<file path="config.mk">
export PLATFORM = ihp-sg13g2
export DESIGN_NAME = rename_map
export DESIGN_NICKNAME = d
export VERILOG_FILES = /design/src/rtl/rename_map.sv
export SDC_FILE = /design/constraint.sdc
export NUM_CORES = 1
export LEC_CHECK = 0
export BUFFER_PORTS_ARGS = -buffer_cell sg13g2_buf_4
export CORE_ASPECT_RATIO = 1.2
export CORE_MARGIN = 20
export CORE_UTILIZATION = 58
export DETAILED_ROUTE_END_ITERATION = 12
export PLACE_DENSITY_LB_ADDON = 0.08
export SYNTH_ARGS = -nofsm -noshare
export SYNTH_HDL_FRONTEND = slang
export SYNTH_SLANG_ARGS = --single-unit
</file>
<file path="constraint.sdc">
create_clock -name clk -period 1.25 [get_ports clk]
set_input_delay 0.25 -clock clk [delete_from_list [all_inputs] [get_ports clk]]
set_output_delay 0.25 -clock clk [all_outputs]
set_load 0.03 [all_outputs]
</file>
<file path="src/rtl/rename_map.sv">
// rename_map: two-wide rename stage (RAT, S1 allocation wait, output register).
// Define RENAME_PERF_EN to add the saturating stall_cycles counter output.
module rename_map (
    input  logic        clk,
    input  logic        reset_n,
    input  logic [1:0]  dec_valid,
    input  logic [1:0]  dec_wr_en,
    input  logic [9:0]  dec_rd,
    input  logic [9:0]  dec_rn,
    input  logic [9:0]  dec_rm,
    output logic        dec_ready,
    output logic [1:0]  alloc_en,
    input  logic [11:0] alloc_phys,
    input  logic [1:0]  alloc_valid,
    output logic [1:0]  ren_valid,
    output logic [1:0]  ren_wr_en,
    output logic [11:0] ren_prd,
    output logic [11:0] ren_prn,
    output logic [11:0] ren_prm,
    output logic [11:0] ren_old_prd,
    input  logic        ren_ready
`ifdef RENAME_PERF_EN
    ,
    output logic [31:0] stall_cycles
`endif
);

    localparam int ARCH_REGS = 32;
    localparam int PHYS_REGS = 48;
    localparam int WIDTH     = 2;
    localparam int TAG_W     = $clog2(PHYS_REGS);
    localparam int AREG_W    = $clog2(ARCH_REGS);

    typedef logic [TAG_W-1:0]  tag_t;
    typedef logic [AREG_W-1:0] areg_t;

    localparam areg_t XZR     = areg_t'(ARCH_REGS - 1);
    localparam tag_t  XZR_TAG = tag_t'(ARCH_REGS - 1);

    // Unpacked views of the per-slot input fields
    areg_t            in_rd   [WIDTH];
    areg_t            in_rn   [WIDTH];
    areg_t            in_rm   [WIDTH];
    tag_t             in_phys [WIDTH];
    logic [WIDTH-1:0] need_in;

    always_comb begin
        for (int s = 0; s < WIDTH; s++) begin
            in_rd[s]   = dec_rd[s*AREG_W +: AREG_W];
            in_rn[s]   = dec_rn[s*AREG_W +: AREG_W];
            in_rm[s]   = dec_rm[s*AREG_W +: AREG_W];
            in_phys[s] = alloc_phys[s*TAG_W +: TAG_W];
            need_in[s] = dec_valid[s] && dec_wr_en[s]
                         && (in_rd[s] != XZR);
        end
    end

    // S1 holding register
    logic             s1_valid_q, s1_valid_d;
    logic [WIDTH-1:0] s1_v_q,     s1_v_d;
    logic [WIDTH-1:0] s1_need_q,  s1_need_d;
    logic [WIDTH-1:0] s1_got_q,   s1_got_d;
    areg_t            s1_rd_q   [WIDTH];
    areg_t            s1_rd_d   [WIDTH];
    areg_t            s1_rn_q   [WIDTH];
    areg_t            s1_rn_d   [WIDTH];
    areg_t            s1_rm_q   [WIDTH];
    areg_t            s1_rm_d   [WIDTH];
    tag_t             s1_phys_q [WIDTH];
    tag_t             s1_phys_d [WIDTH];

    tag_t             rat_q [ARCH_REGS];
    tag_t             rat_d [ARCH_REGS];

    // Output register
    logic [WIDTH-1:0] ren_valid_q, ren_valid_d;
    logic [WIDTH-1:0] ren_wr_en_q, ren_wr_en_d;
    tag_t             ren_prd_q [WIDTH];
    tag_t             ren_prd_d [WIDTH];
    tag_t             ren_prn_q [WIDTH];
    tag_t             ren_prn_d [WIDTH];
    tag_t             ren_prm_q [WIDTH];
    tag_t             ren_prm_d [WIDTH];
    tag_t             ren_old_q [WIDTH];
    tag_t             ren_old_d [WIDTH];

    logic [WIDTH-1:0] have;
    logic             out_free;
    logic             s1_done;
    logic             accept;
    tag_t             new_tag [WIDTH];
    tag_t             src_n   [WIDTH];
    tag_t             src_m   [WIDTH];
    tag_t             old_tag [WIDTH];

    always_comb begin
        for (int s = 0; s < WIDTH; s++) begin
            have[s] = !s1_need_q[s] || s1_got_q[s]
                      || alloc_valid[s];
        end
        out_free  = (ren_valid_q == '0) || ren_ready;
        s1_done   = s1_valid_q && (&have) && out_free;
        dec_ready = !s1_valid_q || s1_done;
        accept    = (dec_valid != '0) && dec_ready;
    end

    // A retry only happens while S1 cannot complete, so it never
    // overlaps the request of a newly accepted group.
    always_comb begin
        alloc_en = '0;
        if (accept) begin
            alloc_en = need_in;
        end else if (s1_valid_q) begin
            alloc_en = s1_need_q & ~s1_got_q & ~alloc_valid;
        end
    end

    always_comb begin
        s1_valid_d = s1_valid_q;
        s1_v_d     = s1_v_q;
        s1_need_d  = s1_need_q;
        s1_got_d   = s1_got_q;
        s1_rd_d    = s1_rd_q;
        s1_rn_d    = s1_rn_q;
        s1_rm_d    = s1_rm_q;
        s1_phys_d  = s1_phys_q;
        if (accept) begin
            s1_valid_d = 1'b1;
            s1_v_d     = dec_valid;
            s1_need_d  = need_in;
            s1_got_d   = '0;
            s1_rd_d    = in_rd;
            s1_rn_d    = in_rn;
            s1_rm_d    = in_rm;
        end else if (s1_done) begin
            s1_valid_d = 1'b0;
            s1_got_d   = '0;
        end else if (s1_valid_q) begin
            for (int s = 0; s < WIDTH; s++) begin
                if (s1_need_q[s] && !s1_got_q[s]
                    && alloc_valid[s]) begin
                    s1_got_d[s]  = 1'b1;
                    s1_phys_d[s] = in_phys[s];
                end
            end
        end
    end

    // Table lookups plus slot-0 -> slot-1 bypass
    always_comb begin
        for (int s = 0; s < WIDTH; s++) begin
            new_tag[s] = s1_got_q[s] ? s1_phys_q[s] : in_phys[s];
            src_n[s]   = (s1_rn_q[s] == XZR) ? XZR_TAG
                                             : rat_q[s1_rn_q[s]];
            src_m[s]   = (s1_rm_q[s] == XZR) ? XZR_TAG
                                             : rat_q[s1_rm_q[s]];
            old_tag[s] = rat_q[s1_rd_q[s]];
        end
        if (s1_need_q[0]) begin
            if (s1_rn_q[1] == s1_rd_q[0]) begin
                src_n[1] = new_tag[0];
            end
            if (s1_rm_q[1] == s1_rd_q[0]) begin
                src_m[1] = new_tag[0];
            end
            if (s1_rd_q[1] == s1_rd_q[0]) begin
                old_tag[1] = new_tag[0];
            end
        end
    end

    always_comb begin
        rat_d = rat_q;
        if (s1_done) begin
            for (int s = 0; s < WIDTH; s++) begin
                if (s1_need_q[s]) begin
                    rat_d[s1_rd_q[s]] = new_tag[s];
                end
            end
        end
    end

    always_comb begin
        ren_valid_d = ren_valid_q;
        ren_wr_en_d = ren_wr_en_q;
        ren_prd_d   = ren_prd_q;
        ren_prn_d   = ren_prn_q;
        ren_prm_d   = ren_prm_q;
        ren_old_d   = ren_old_q;
        if (s1_done) begin
            for (int s = 0; s < WIDTH; s++) begin
                ren_valid_d[s] = s1_v_q[s];
                ren_wr_en_d[s] = s1_need_q[s];
                ren_prd_d[s]   = s1_need_q[s] ? new_tag[s] : '0;
                ren_old_d[s]   = s1_need_q[s] ? old_tag[s] : '0;
                ren_prn_d[s]   = s1_v_q[s] ? src_n[s] : '0;
                ren_prm_d[s]   = s1_v_q[s] ? src_m[s] : '0;
            end
        end else if (ren_ready) begin
            ren_valid_d = '0;
            ren_wr_en_d = '0;
            for (int s = 0; s < WIDTH; s++) begin
                ren_prd_d[s] = '0;
                ren_prn_d[s] = '0;
                ren_prm_d[s] = '0;
                ren_old_d[s] = '0;
            end
        end
    end

    always_ff @(posedge clk or negedge reset_n) begin
        if (!reset_n) begin
            s1_valid_q  <= 1'b0;
            s1_v_q      <= '0;
            s1_need_q   <= '0;
            s1_got_q    <= '0;
            ren_valid_q <= '0;
            ren_wr_en_q <= '0;
            for (int s = 0; s < WIDTH; s++) begin
                s1_rd_q[s]   <= '0;
                s1_rn_q[s]   <= '0;
                s1_rm_q[s]   <= '0;
                s1_phys_q[s] <= '0;
                ren_prd_q[s] <= '0;
                ren_prn_q[s] <= '0;
                ren_prm_q[s] <= '0;
                ren_old_q[s] <= '0;
            end
            for (int i = 0; i < ARCH_REGS; i++) begin
                rat_q[i] <= tag_t'(i);
            end
        end else begin
            s1_valid_q  <= s1_valid_d;
            s1_v_q      <= s1_v_d;
            s1_need_q   <= s1_need_d;
            s1_got_q    <= s1_got_d;
            s1_rd_q     <= s1_rd_d;
            s1_rn_q     <= s1_rn_d;
            s1_rm_q     <= s1_rm_d;
            s1_phys_q   <= s1_phys_d;
            rat_q       <= rat_d;
            ren_valid_q <= ren_valid_d;
            ren_wr_en_q <= ren_wr_en_d;
            ren_prd_q   <= ren_prd_d;
            ren_prn_q   <= ren_prn_d;
            ren_prm_q   <= ren_prm_d;
            ren_old_q   <= ren_old_d;
        end
    end

    always_comb begin
        ren_valid = ren_valid_q;
        ren_wr_en = ren_wr_en_q;
        for (int s = 0; s < WIDTH; s++) begin
            ren_prd[s*TAG_W +: TAG_W]     = ren_prd_q[s];
            ren_prn[s*TAG_W +: TAG_W]     = ren_prn_q[s];
            ren_prm[s*TAG_W +: TAG_W]     = ren_prm_q[s];
            ren_old_prd[s*TAG_W +: TAG_W] = ren_old_q[s];
        end
    end

`ifdef RENAME_PERF_EN
    logic [31:0] stall_q, stall_d;

    always_comb begin
        stall_d = stall_q;
        if (s1_valid_q && !s1_done && (stall_q != '1)) begin
            stall_d = stall_q + 32'd1;
        end
    end

    always_ff @(posedge clk or negedge reset_n) begin
        if (!reset_n) begin
            stall_q <= '0;
        end else begin
            stall_q <= stall_d;
        end
    end

    assign stall_cycles = stall_q;
`endif

endmodule
</file>
==> metrics.yaml, run 1 <==
run_status:
  status: "finished, violations left"
  failed_checks: "setup timing"
routing:
  metal2_length_mm: 63.0
  routed_wl_mm: 155
  drt_iter0_drc: 3305
  wl_per_cell_um: 47.6
  via_per_inst: 8.06
  wl_metal3_mm: 64.8
  vias: 26300
  dr.pass1.iters: 5
  ant_nets: 0
  wl_metal4_mm: 25.9
  drc: 0
die:
  die_x_um: 294
  start_util_pct: 59.4
  die-area_sq_mm: 0.101
  taps: 0
  die-height_um: 345
  core_sq_mm: 0.0757
  pin_count: 106
  rows: 79
clock_network:
  cts_hold_buf: 0
  cts_made_buffers: 46
  clock-root-buffer: "buf_16"
  htreeDepth: 3
  clkSlewWorstSetupHoldPaths_ns: 0.03
  clockBufferDepth: 3
  cts_tree: "done"
  cts.sinks: 293
  clk_latency_ns: 0.29
cells_and_area:
  syn_to_final_growth_pct: 29.4
  antennaDiodeCount: 0
  final_area_sq_mm: 0.0581
  final_cells: 3258
  layout_common_cells: "buf_1, o21ai_1, dfrbpq_1, mux4_1, a22oi_1"
  drive_above_1_share_pct: 31.5
  nets: 3307
  layout_commonest_cell: "buf_1"
  final_util_pct: 76.8
grt:
  grt-ovfl-total: 0
  grt_pass1_wl_mm: 211
  grt_pass1_vias: 24200
  grt_antenna_before_repair: 0
  grt.total_usage_pct: 19.2
  grt_max_degree: 9
yosys:
  synth_area_sq_mm: 0.0449
  ys_warn_count: 1
  ys_ff_latch: 293
  syn_inst: 2603
  syn_nets: 2654
  synth_cell_types: 39
  ys_seq_area_share_pct: 32.0
  synth_ff_type: "dfrbpq_1"
  postSynthAreaPerCell_sq_um: 17.3
job:
  drv_cap: 0
critical_path:
  crit_buf_inv: 4
  worstPathArrival_ns: 1.63
  r2r_slack_ns: -0.24
  cp_max_fo: 5
  crit_required_ns: 1.39
  crit_path_frequent_cell: "buf_8"
  path_cells: "buf_8 > buf_1 > xnor2_1 > nand3_1 > buf_4 > buf_8 > nor2_2 > a22oi_1 > o21ai_1"
  r2r_cells: 9
  cp-startpoint: "s1_rd_q[9]"
  cp.depth: 9
  start_kind: "flip-flop"
  critical_path.endpoint_type: "flip-flop"
  reg2reg_from: "s1_rd_q[9]"
  crit_type: "flip-flop to flip-flop"
  cp_slowest_cell: "dfrbpq_1"
  cpPeakStageDelay_ns: 0.26
  cpLargestDelayFamily: "buffers and inverters"
  timing.rr.end: "ren_old_prd[11]"
hold_path:
  hold_path_end: "s1_rn_q[1]"
  min_from: "dec_rn[6]"
  hold_path_depth: 3
  hold_path_class: "input pin to flip-flop"
timing:
  fin_crit_ns: 1.49
  slew_violations: 0
  fmax_mhz: 670
  period_share_pct: 119
  rsz0062_at_grt: "true"
  setup_viol: 273
  slew_headroom_pct: 88.3
  drv_fanout: 0
  worst_clock_skew_ns: 0.0149
  worstMarginPinSlew_ns: 0.292
  hold_viol: 0
  setup_tns_ns: -31.26
  fin_ws_ns: -0.242
power:
  ir_drop_v: 0.0348
  powerDensity_mw_per_mm2: 1350
  p_total_mw: 78.5
  p_leak_nw: 1710
placement:
  gp_congestion: 0.767
  io_buffers: 105
  dp.cells: 3098
  dpl_cell_area_sq_mm: 0.0513
  hpwl_mm: 122
## state kept, by name (all words and copies together) (netlist names)
register	flops
ren_prn	12
s1_need_q	2
ren_wr_en	2
s1_got_q	2
s1_valid_q	1
s1_phys_q	12
s1_rd_q	10
s1_rn_q	10
ren_old_prd	12
ren_valid	2
s1_v_q	2
ren_prm	12
rat_q	192
s1_rm_q	10
ren_prd	12
## worst max path at each step
stage                           end
finish              ren_old_prd[11]
global route             s1_rn_q[7]
CTS                     alloc_en[1]
detailed placement   ren_old_prd[2]
global placement     ren_old_prd[2]
floorplan               alloc_en[1]
## worst reg2reg max path, stage delays in order, from the launching register on
cell	delay (ns)
dfrbpq_1	0.26
buf_8	0.13
buf_1	0.09
xnor2_1	0.15
nand3_1	0.19
buf_4	0.13
buf_8	0.07
nor2_2	0.12
a22oi_1	0.11
o21ai_1	0.07
## per-layer routing
metal   part of all wire, %  up-vias  track usage [%]
Metal5                 0.89        -            0.201
Metal4                   17      153             6.24
Metal3                   42     2447             28.9
Metal2                   41    12500             43.6
Metal1                    -    11200                -
## report_power, final
group	switching [mW]	total (mW)	internal, mW
registers	4.13	22.3	18.2
clock network	3.04	8.80	5.76
logic	21.5	47.4	25.9
## area by class of cell
class                           count  area (sq um)
Clock buffer                       50          2250
Multi-Input combinational cell   1704         25000
Fill cell                        2893         17500
Timing Repair Buffer             1114         15900
Inverter                           97           582
Sequential cell                   293         14400
## stage by stage
step,setup WS (ns),hold slack (ns)
CTS,-0.210,0.0738
global route,-0.296,0.0667
global placement,-0.346,0.276
detailed placement,-0.335,0.280
finish,-0.242,0.127
floorplan,-0.0790,0.263
## kinds of logic (layout without fill, tap and decap cells)
group           after synthesis  count (layout)  share of synthesized area (%)
compound gates              688             688                           15.3
simple gates                657             657                           12.0
buf+inv                     606            1261                           14.5
mux                         344             344                           25.8
flops                       293             293                           32.0
xor+xnor                     15              15                          0.485
## what timing repair did
action                     in CTS  in global routing
pin swaps                     116                111
setup endpoints to repair     249                289
setup buffers                  69                 66
resized for setup             278                247
## cell usage after synthesis (57+ instances only)
master    instances  share of area, %
buf_4           103               3.3
mux2_1           77               3.1
nor2b_1          61               1.2
inv_1            87               1.1
nor2_1          113               1.8
a22oi_1         257               6.2
buf_2           241               4.9
buf_1           104               1.7
dfrbpq_1        293                32
nand2_1         306               4.9
buf_8            57               3.0
mux4_1          267                23
o21ai_1         340               6.9
(Power assumes the default switching activity.)
==> run 2, diff against run 1 <==
--- a/config.mk
+++ b/config.mk
@@ -5,10 +5,12 @@
 export SDC_FILE = /design/constraint.sdc
 export NUM_CORES = 1
 export LEC_CHECK = 0
+export ABC_AREA = 1
 export BUFFER_PORTS_ARGS = -buffer_cell sg13g2_buf_4
 export CORE_ASPECT_RATIO = 1.2
 export CORE_MARGIN = 20
-export CORE_UTILIZATION = 58
+export CORE_UTILIZATION = 59
+export CTS_BUF_LIST = sg13g2_buf_2 sg13g2_buf_4 sg13g2_buf_8
 export DETAILED_ROUTE_END_ITERATION = 12
 export PLACE_DENSITY_LB_ADDON = 0.08
 export SYNTH_ARGS = -nofsm -noshare
==> metrics.yaml, run 2 <==
critical_path:
  r2r_slack_ns: -0.34
  r2r_cells: 12
  cp_slowest_cell: "dfrbpq_1"
  path_cells: "inv_8 > nor3_2 > nor2_1 > and2_2 > nor2_2 > buf_8 > inv_4 > nand4_1 > o21ai_1 > buf_4"
  timing.rr.end: "rat_q[3]"
  crit_type: "flip-flop to output pin"
  cpLargestDelayFamily: "simple AND/OR/NAND/NOR gates"
  cp-startpoint: "s1_need_q[1]"
  crit_required_ns: 1.00
  critical_path.endpoint_type: "output pin"
  cp_max_fo: 4
  worstPathArrival_ns: 1.45
  cpPeakStageDelay_ns: 0.22
  crit_buf_inv: 4
  reg2reg_from: "s1_rd_q[5]"
  start_kind: "flip-flop"
yosys:
  synth_cell_types: 34
  ys_ff_latch: 293
  ys_warn_count: 1
  synth.largest_area_cell: "dfrbpq_1"
  synth_top_area_share_pct: 30.7
  synth_most_common_cell: "nand2_1"
  syn_inst: 3777
  syn_nets: 3828
  synth_ff_type: "dfrbpq_1"
  postSynthAreaPerCell_sq_um: 12.4
  ys_seq_area_share_pct: 30.7
  synth_area_sq_mm: 0.0467
  ys_top_cells_by_area: "dfrbpq_1, a21oi_1, nand2_1, a22oi_1, o21ai_1"
  synth_common_cells: "nand2_1, a21oi_1, a22oi_1"
cells_and_area:
  largest_reg_flops: 192
  layout_commonest_cell: "buf_1"
  final_area_sq_mm: 0.0614
  syn_to_final_growth_pct: 31.5
  antennaDiodeCount: 0
  drive_above_1_share_pct: 29.7
  nets: 4761
  regMostFlops: "rat_q"
  layout_common_cells: "buf_1, nand2_1, a21oi_1, a22oi_1, o21ai_1"
  final_cells: 4713
run_status:
  failed_checks: "setup timing"
  status: "finished, violations left"
routing:
  wl_per_cell_um: 40.1
  drc: 0
  ant_nets: 0
  via_per_inst: 7.56
  vias: 35600
  drt_iter0_drc: 5482
  dr.pass1.iters: 6
  routed_wl_mm: 189
hold_path:
  hold_path_depth: 3
  hold_path_class: "input pin to flip-flop"
  min_from: "dec_rm[5]"
  hold_path_end: "s1_rm_q[0]"
die:
  pin_count: 106
  core_sq_mm: 0.0775
  rows: 80
  taps: 0
  die_x_um: 297
  die-area_sq_mm: 0.103
  start_util_pct: 60.3
  die-height_um: 348
clock_network:
  clock-root-buffer: "buf_8"
  clk_latency_ns: 0.33
  cts_tree: "done"
  cts_made_buffers: 46
  clkSlewWorstSetupHoldPaths_ns: 0.04
  htreeDepth: 3
  clockBufferDepth: 3
  cts.sinks: 293
placement:
  dp.cells: 4556
  gp_congestion: 0.774
  io_buffers: 105
  post-place-ws_ns: -0.539
  dpl_cell_area_sq_mm: 0.0548
  hpwl_mm: 145
power:
  pwr-share-seq_pct: 29.0
  p_leak_nw: 1600
  pwr-share-clk_pct: 7.4
  powerDensity_mw_per_mm2: 1230
  ir_drop_v: 0.0369
  combPwrFrac_pct: 63.6
  p_total_mw: 75.5
  power.switching_mw: 34.5
  internal-power_mw: 41.0
  power.share.switching_pct: 45.7
grt:
  grt_pass1_wl_mm: 254
  grt_antenna_before_repair: 0
  grt_pass1_vias: 31600
  grt-ovfl-total: 0
  grt_max_degree: 9
  grt.total_usage_pct: 22.1
timing:
  hold_viol: 0
  rsz0062_at_grt: "true"
  fin_crit_ns: 1.70
  period_share_pct: 136
  fin_ws_ns: -0.455
  drv_fanout: 0
  slew_violations: 0
  worstMarginPinSlew_ns: 0.369
  hold_ws_ns: 0.0713
  setup_viol: 291
  slew_headroom_pct: 85.3
  worst_clock_skew_ns: 0.0195
  fmax_mhz: 587
job:
  drv_cap: 0
run 2: cell count changes after synthesis, moves of 67 or more:
cell / delta
a21oi_1: +505
a22oi_1: +147
buf_1: +67
buf_2: -114
inv_1: +185
mux2_1: -70
mux4_1: -267
nand2_1: +337
nand3_1: +164
nor2_1: +119
run 2: power groups by stage:
stage	registers (mW)	clock network, mW	logic, mW
4_1_cts	21.5	5.43	43.3
5_1_grt	22.0	5.81	49.6
3_3_place_gp	21.4	0	39.0
6_report	21.9	5.58	48.0
3_5_place_dp	21.5	0	39.6
2_1_floorplan	19.3	0	22.6
run 2: logic make-up (layout without fill, tap and decap cells):
family,after synthesis,in the layout,synth area share [%]
compound gates,1367,1367,28.8
simple gates,1263,1263,21.9
buf+inv,838,1774,18.0
xor+xnor,9,9,0.280
flops,293,293,30.7
mux,7,7,0.272
run 2: final cells by class:
type / count / area, sq um
clock inverters: 2 / 12.7
fillers: 3205 / 16100
clock buffers: 49 / 1160
repair buffers: 1369 / 17800
flip-flops and latches: 293 / 14400
multi-input cells: 2646 / 25600
inverters: 354 / 2480
run 2: per-stage QoR:
| step | setup TNS (ns) | utilization, % |
|---|---|---|
| finish | -58.78 | 79.2 |
| global route | -73.99 | 79.2 |
| CTS | -41.95 | 76.8 |
| detailed placement | -57.32 | 70.7 |
| global placement | -44.41 | 70.7 |
| floorplan | 0 | - |
run 2: worst max-delay path by stage:
stage                endpoint  slack, ns  cells after the start
4_1_cts           alloc_en[1]      -0.44                     10
5_1_grt           alloc_en[1]      -0.56                     10
2_1_floorplan     alloc_en[0]      0.009                      9
3_3_place_gp   ren_old_prd[5]      -0.31                     12
6_report          alloc_en[1]      -0.45                     10
3_5_place_dp      ren_prm[10]      -0.54                     14
run 2: metal layers:
metal	part of all wire (%)	up-vias	wire length [um]	global-route usage, %
Metal1	-	14900	-	-
Metal2	35	15700	66700	46.9
Metal5	3.5	-	6630	1.35
Metal4	21	663	39800	8.66
Metal3	40	4277	75900	33.7
run 2: timing repair:
| action | 4_1_cts | 5_1_grt |
|---|---|---|
| pin swaps | 93 | 89 |
| hold buffers | 0 | 0 |
| setup endpoints to repair | 290 | 293 |
| gates cloned | 0 | 0 |
| gates resized for setup | 457 | 283 |
| setup buffers | 89 | 43 |
run 2: tightest hold or removal path: cells and delay by family:
kind / cells / cell delay [ns]
buffers and inverters: 1 / 0.06
AOI/OAI and AO/OA: 1 / 0.04
and+or+nand+nor: 1 / 0.03
==> run 3, diff against run 2 <==
--- a/config.mk
+++ b/config.mk
@@ -9,7 +9,7 @@
 export BUFFER_PORTS_ARGS = -buffer_cell sg13g2_buf_4
 export CORE_ASPECT_RATIO = 1.2
 export CORE_MARGIN = 20
-export CORE_UTILIZATION = 59
+export CORE_UTILIZATION = 60
 export CTS_BUF_LIST = sg13g2_buf_2 sg13g2_buf_4 sg13g2_buf_8
 export DETAILED_ROUTE_END_ITERATION = 12
 export PLACE_DENSITY_LB_ADDON = 0.08
==> constraint.sdc (replaced) <==
create_clock -name clk -period 1.9 [get_ports clk]
set_input_delay 0.38 -clock clk [delete_from_list [all_inputs] [get_ports clk]]
set_output_delay 0.38 -clock clk [all_outputs]
set_load 0.03 [all_outputs]
==> metrics.yaml, run 3 (synthesis results as in run 2) <==
run_status:
  status: "finished clean"
routing:
  drc: 0
  wl_per_cell_um: 40.6
  dr.pass1.iters: 6
  vias: 31300
  routed_wl_mm: 163
  drt_iter0_drc: 4172
  via_per_inst: 7.80
  ant_nets: 0
cells_and_area:
  drive_above_1_share_pct: 12.4
  final_cells: 4012
  layout_common_cells: "nand2_1, a21oi_1, buf_1, a22oi_1, o21ai_1"
  regMostFlops: "rat_q"
  final_util_pct: 62.5
  syn_to_final_growth_pct: 2.99
  largest_reg_flops: 192
  layout_commonest_cell: "nand2_1"
  nets: 4060
  antennaDiodeCount: 0
timing:
  fmax_mhz: 544
  slew_headroom_pct: 83.1
  setup_viol: 0
  drv_fanout: 0
  period_share_pct: 96.7
  hold_viol: 0
  slew_violations: 0
  worstMarginPinSlew_ns: 0.425
  fin_crit_ns: 1.84
  worst_clock_skew_ns: 0.0304
critical_path:
  r2r_cells: 11
  timing.rr.end: "rat_q[61]"
  crit_required_ns: 1.52
  critical_path.endpoint_type: "output pin"
  crit_type: "flip-flop to output pin"
  reg2reg_from: "s1_need_q[0]"
  r2r_slack_ns: 0.07
  cp-startpoint: "s1_need_q[0]"
  cp_max_fo: 7
  start_kind: "flip-flop"
  worstPathArrival_ns: 1.46
placement:
  io_buffers: 105
  gp_congestion: 0.736
  dp.cells: 3951
  hpwl_mm: 132
grt:
  grt.total_usage_pct: 20.3
  grt_pass1_wl_mm: 229
  grt_max_degree: 9
  grt_pass1_vias: 28200
  grt-ovfl-total: 0
  grt_antenna_before_repair: 1
die:
  start_util_pct: 60.7
  die-area_sq_mm: 0.102
  die_x_um: 295
  rows: 80
  pin_count: 106
  core_sq_mm: 0.0769
  die-height_um: 346
  taps: 0
clock_network:
  htreeDepth: 3
  clock-root-buffer: "buf_8"
  cts_tree: "done"
  cts.sinks: 293
  clockBufferDepth: 3
  cts_hold_buf: 0
  cts_made_buffers: 46
  clkSlewWorstSetupHoldPaths_ns: 0.03
  clk_latency_ns: 0.34
power:
  powerDensity_mw_per_mm2: 823
  p_leak_nw: 2020
  p_total_mw: 39.6
  ir_drop_v: 0.0307
hold_path:
  hold_path_depth: 3
  min_from: "dec_rn[7]"
  hold_path_class: "input pin to flip-flop"
  hold_path_end: "s1_rn_q[2]"
job:
  drv_cap: 0
run 3: cell type report:
type                    count  area [sq um]
fillers                  4352         28800
inverters                 354          2330
repair buffers            668          6300
flip-flops and latches    293         14400
clock inverters             2          12.7
clock buffers              49          1160
multi-input cells        2646         23900
run 3: per-stage QoR:
step	area (sq um)	hold WS, ns	setup TNS, ns	worst slack, ns
2_1_floorplan	46700	0.266	0	0.430
3_3_place_gp	46900	0.277	-5.52	-0.177
3_5_place_dp	46900	0.282	-6.04	-0.188
4_1_cts	48100	0.181	0	0.00493
5_1_grt	48100	0.171	-0.0302	-0.0302
6_report	48100	0.204	0	0.0621
run 3: how the worst max path moves through the flow:
stage	cells after the start	endpoint	slack, ns
6_report	9	alloc_en[0]	0.06
5_1_grt	9	alloc_en[0]	-0.03
4_1_cts	9	alloc_en[0]	0.005
3_5_place_dp	10	s1_rm_q[5]	-0.19
3_3_place_gp	10	s1_rd_q[3]	-0.18
2_1_floorplan	8	alloc_en[0]	0.43
run 3: repair_timing:
item | CTS | global route
pin swaps | 3 | 4
gates resized for setup | 5 | 1
endpoints found under the setup margin | 40 | 7
setup buffers | 4 | 6
endpoints found under the hold margin | 0 | 0
run 3: per-layer routing:
layer / up-vias / routed length (um) / GRT usage, %
Metal5: - / 5330 / 1.15
Metal4: 425 / 29600 / 6.46
Metal3: 3268 / 70200 / 32.7
Metal2: 14100 / 57900 / 42.3
Metal1: 13500 / - / -
run 3: worst max-delay path, cell delays in order, from the launching register on:
cell and delay [ns]:
dfrbpq_2 0.21, inv_8 0.05, nor3_2 0.04, nor2_2 0.13, and2_2 0.21, nor2_2 0.07
inv_2 0.05, nand4_1 0.14, o21ai_1 0.09, buf_4 0.15
run 3: power breakdown:
group	switching, mW	internal (mW)
combinational	14.6	6.40
clock	1.65	1.90
sequential	3.13	11.9
total	19.4	20.2
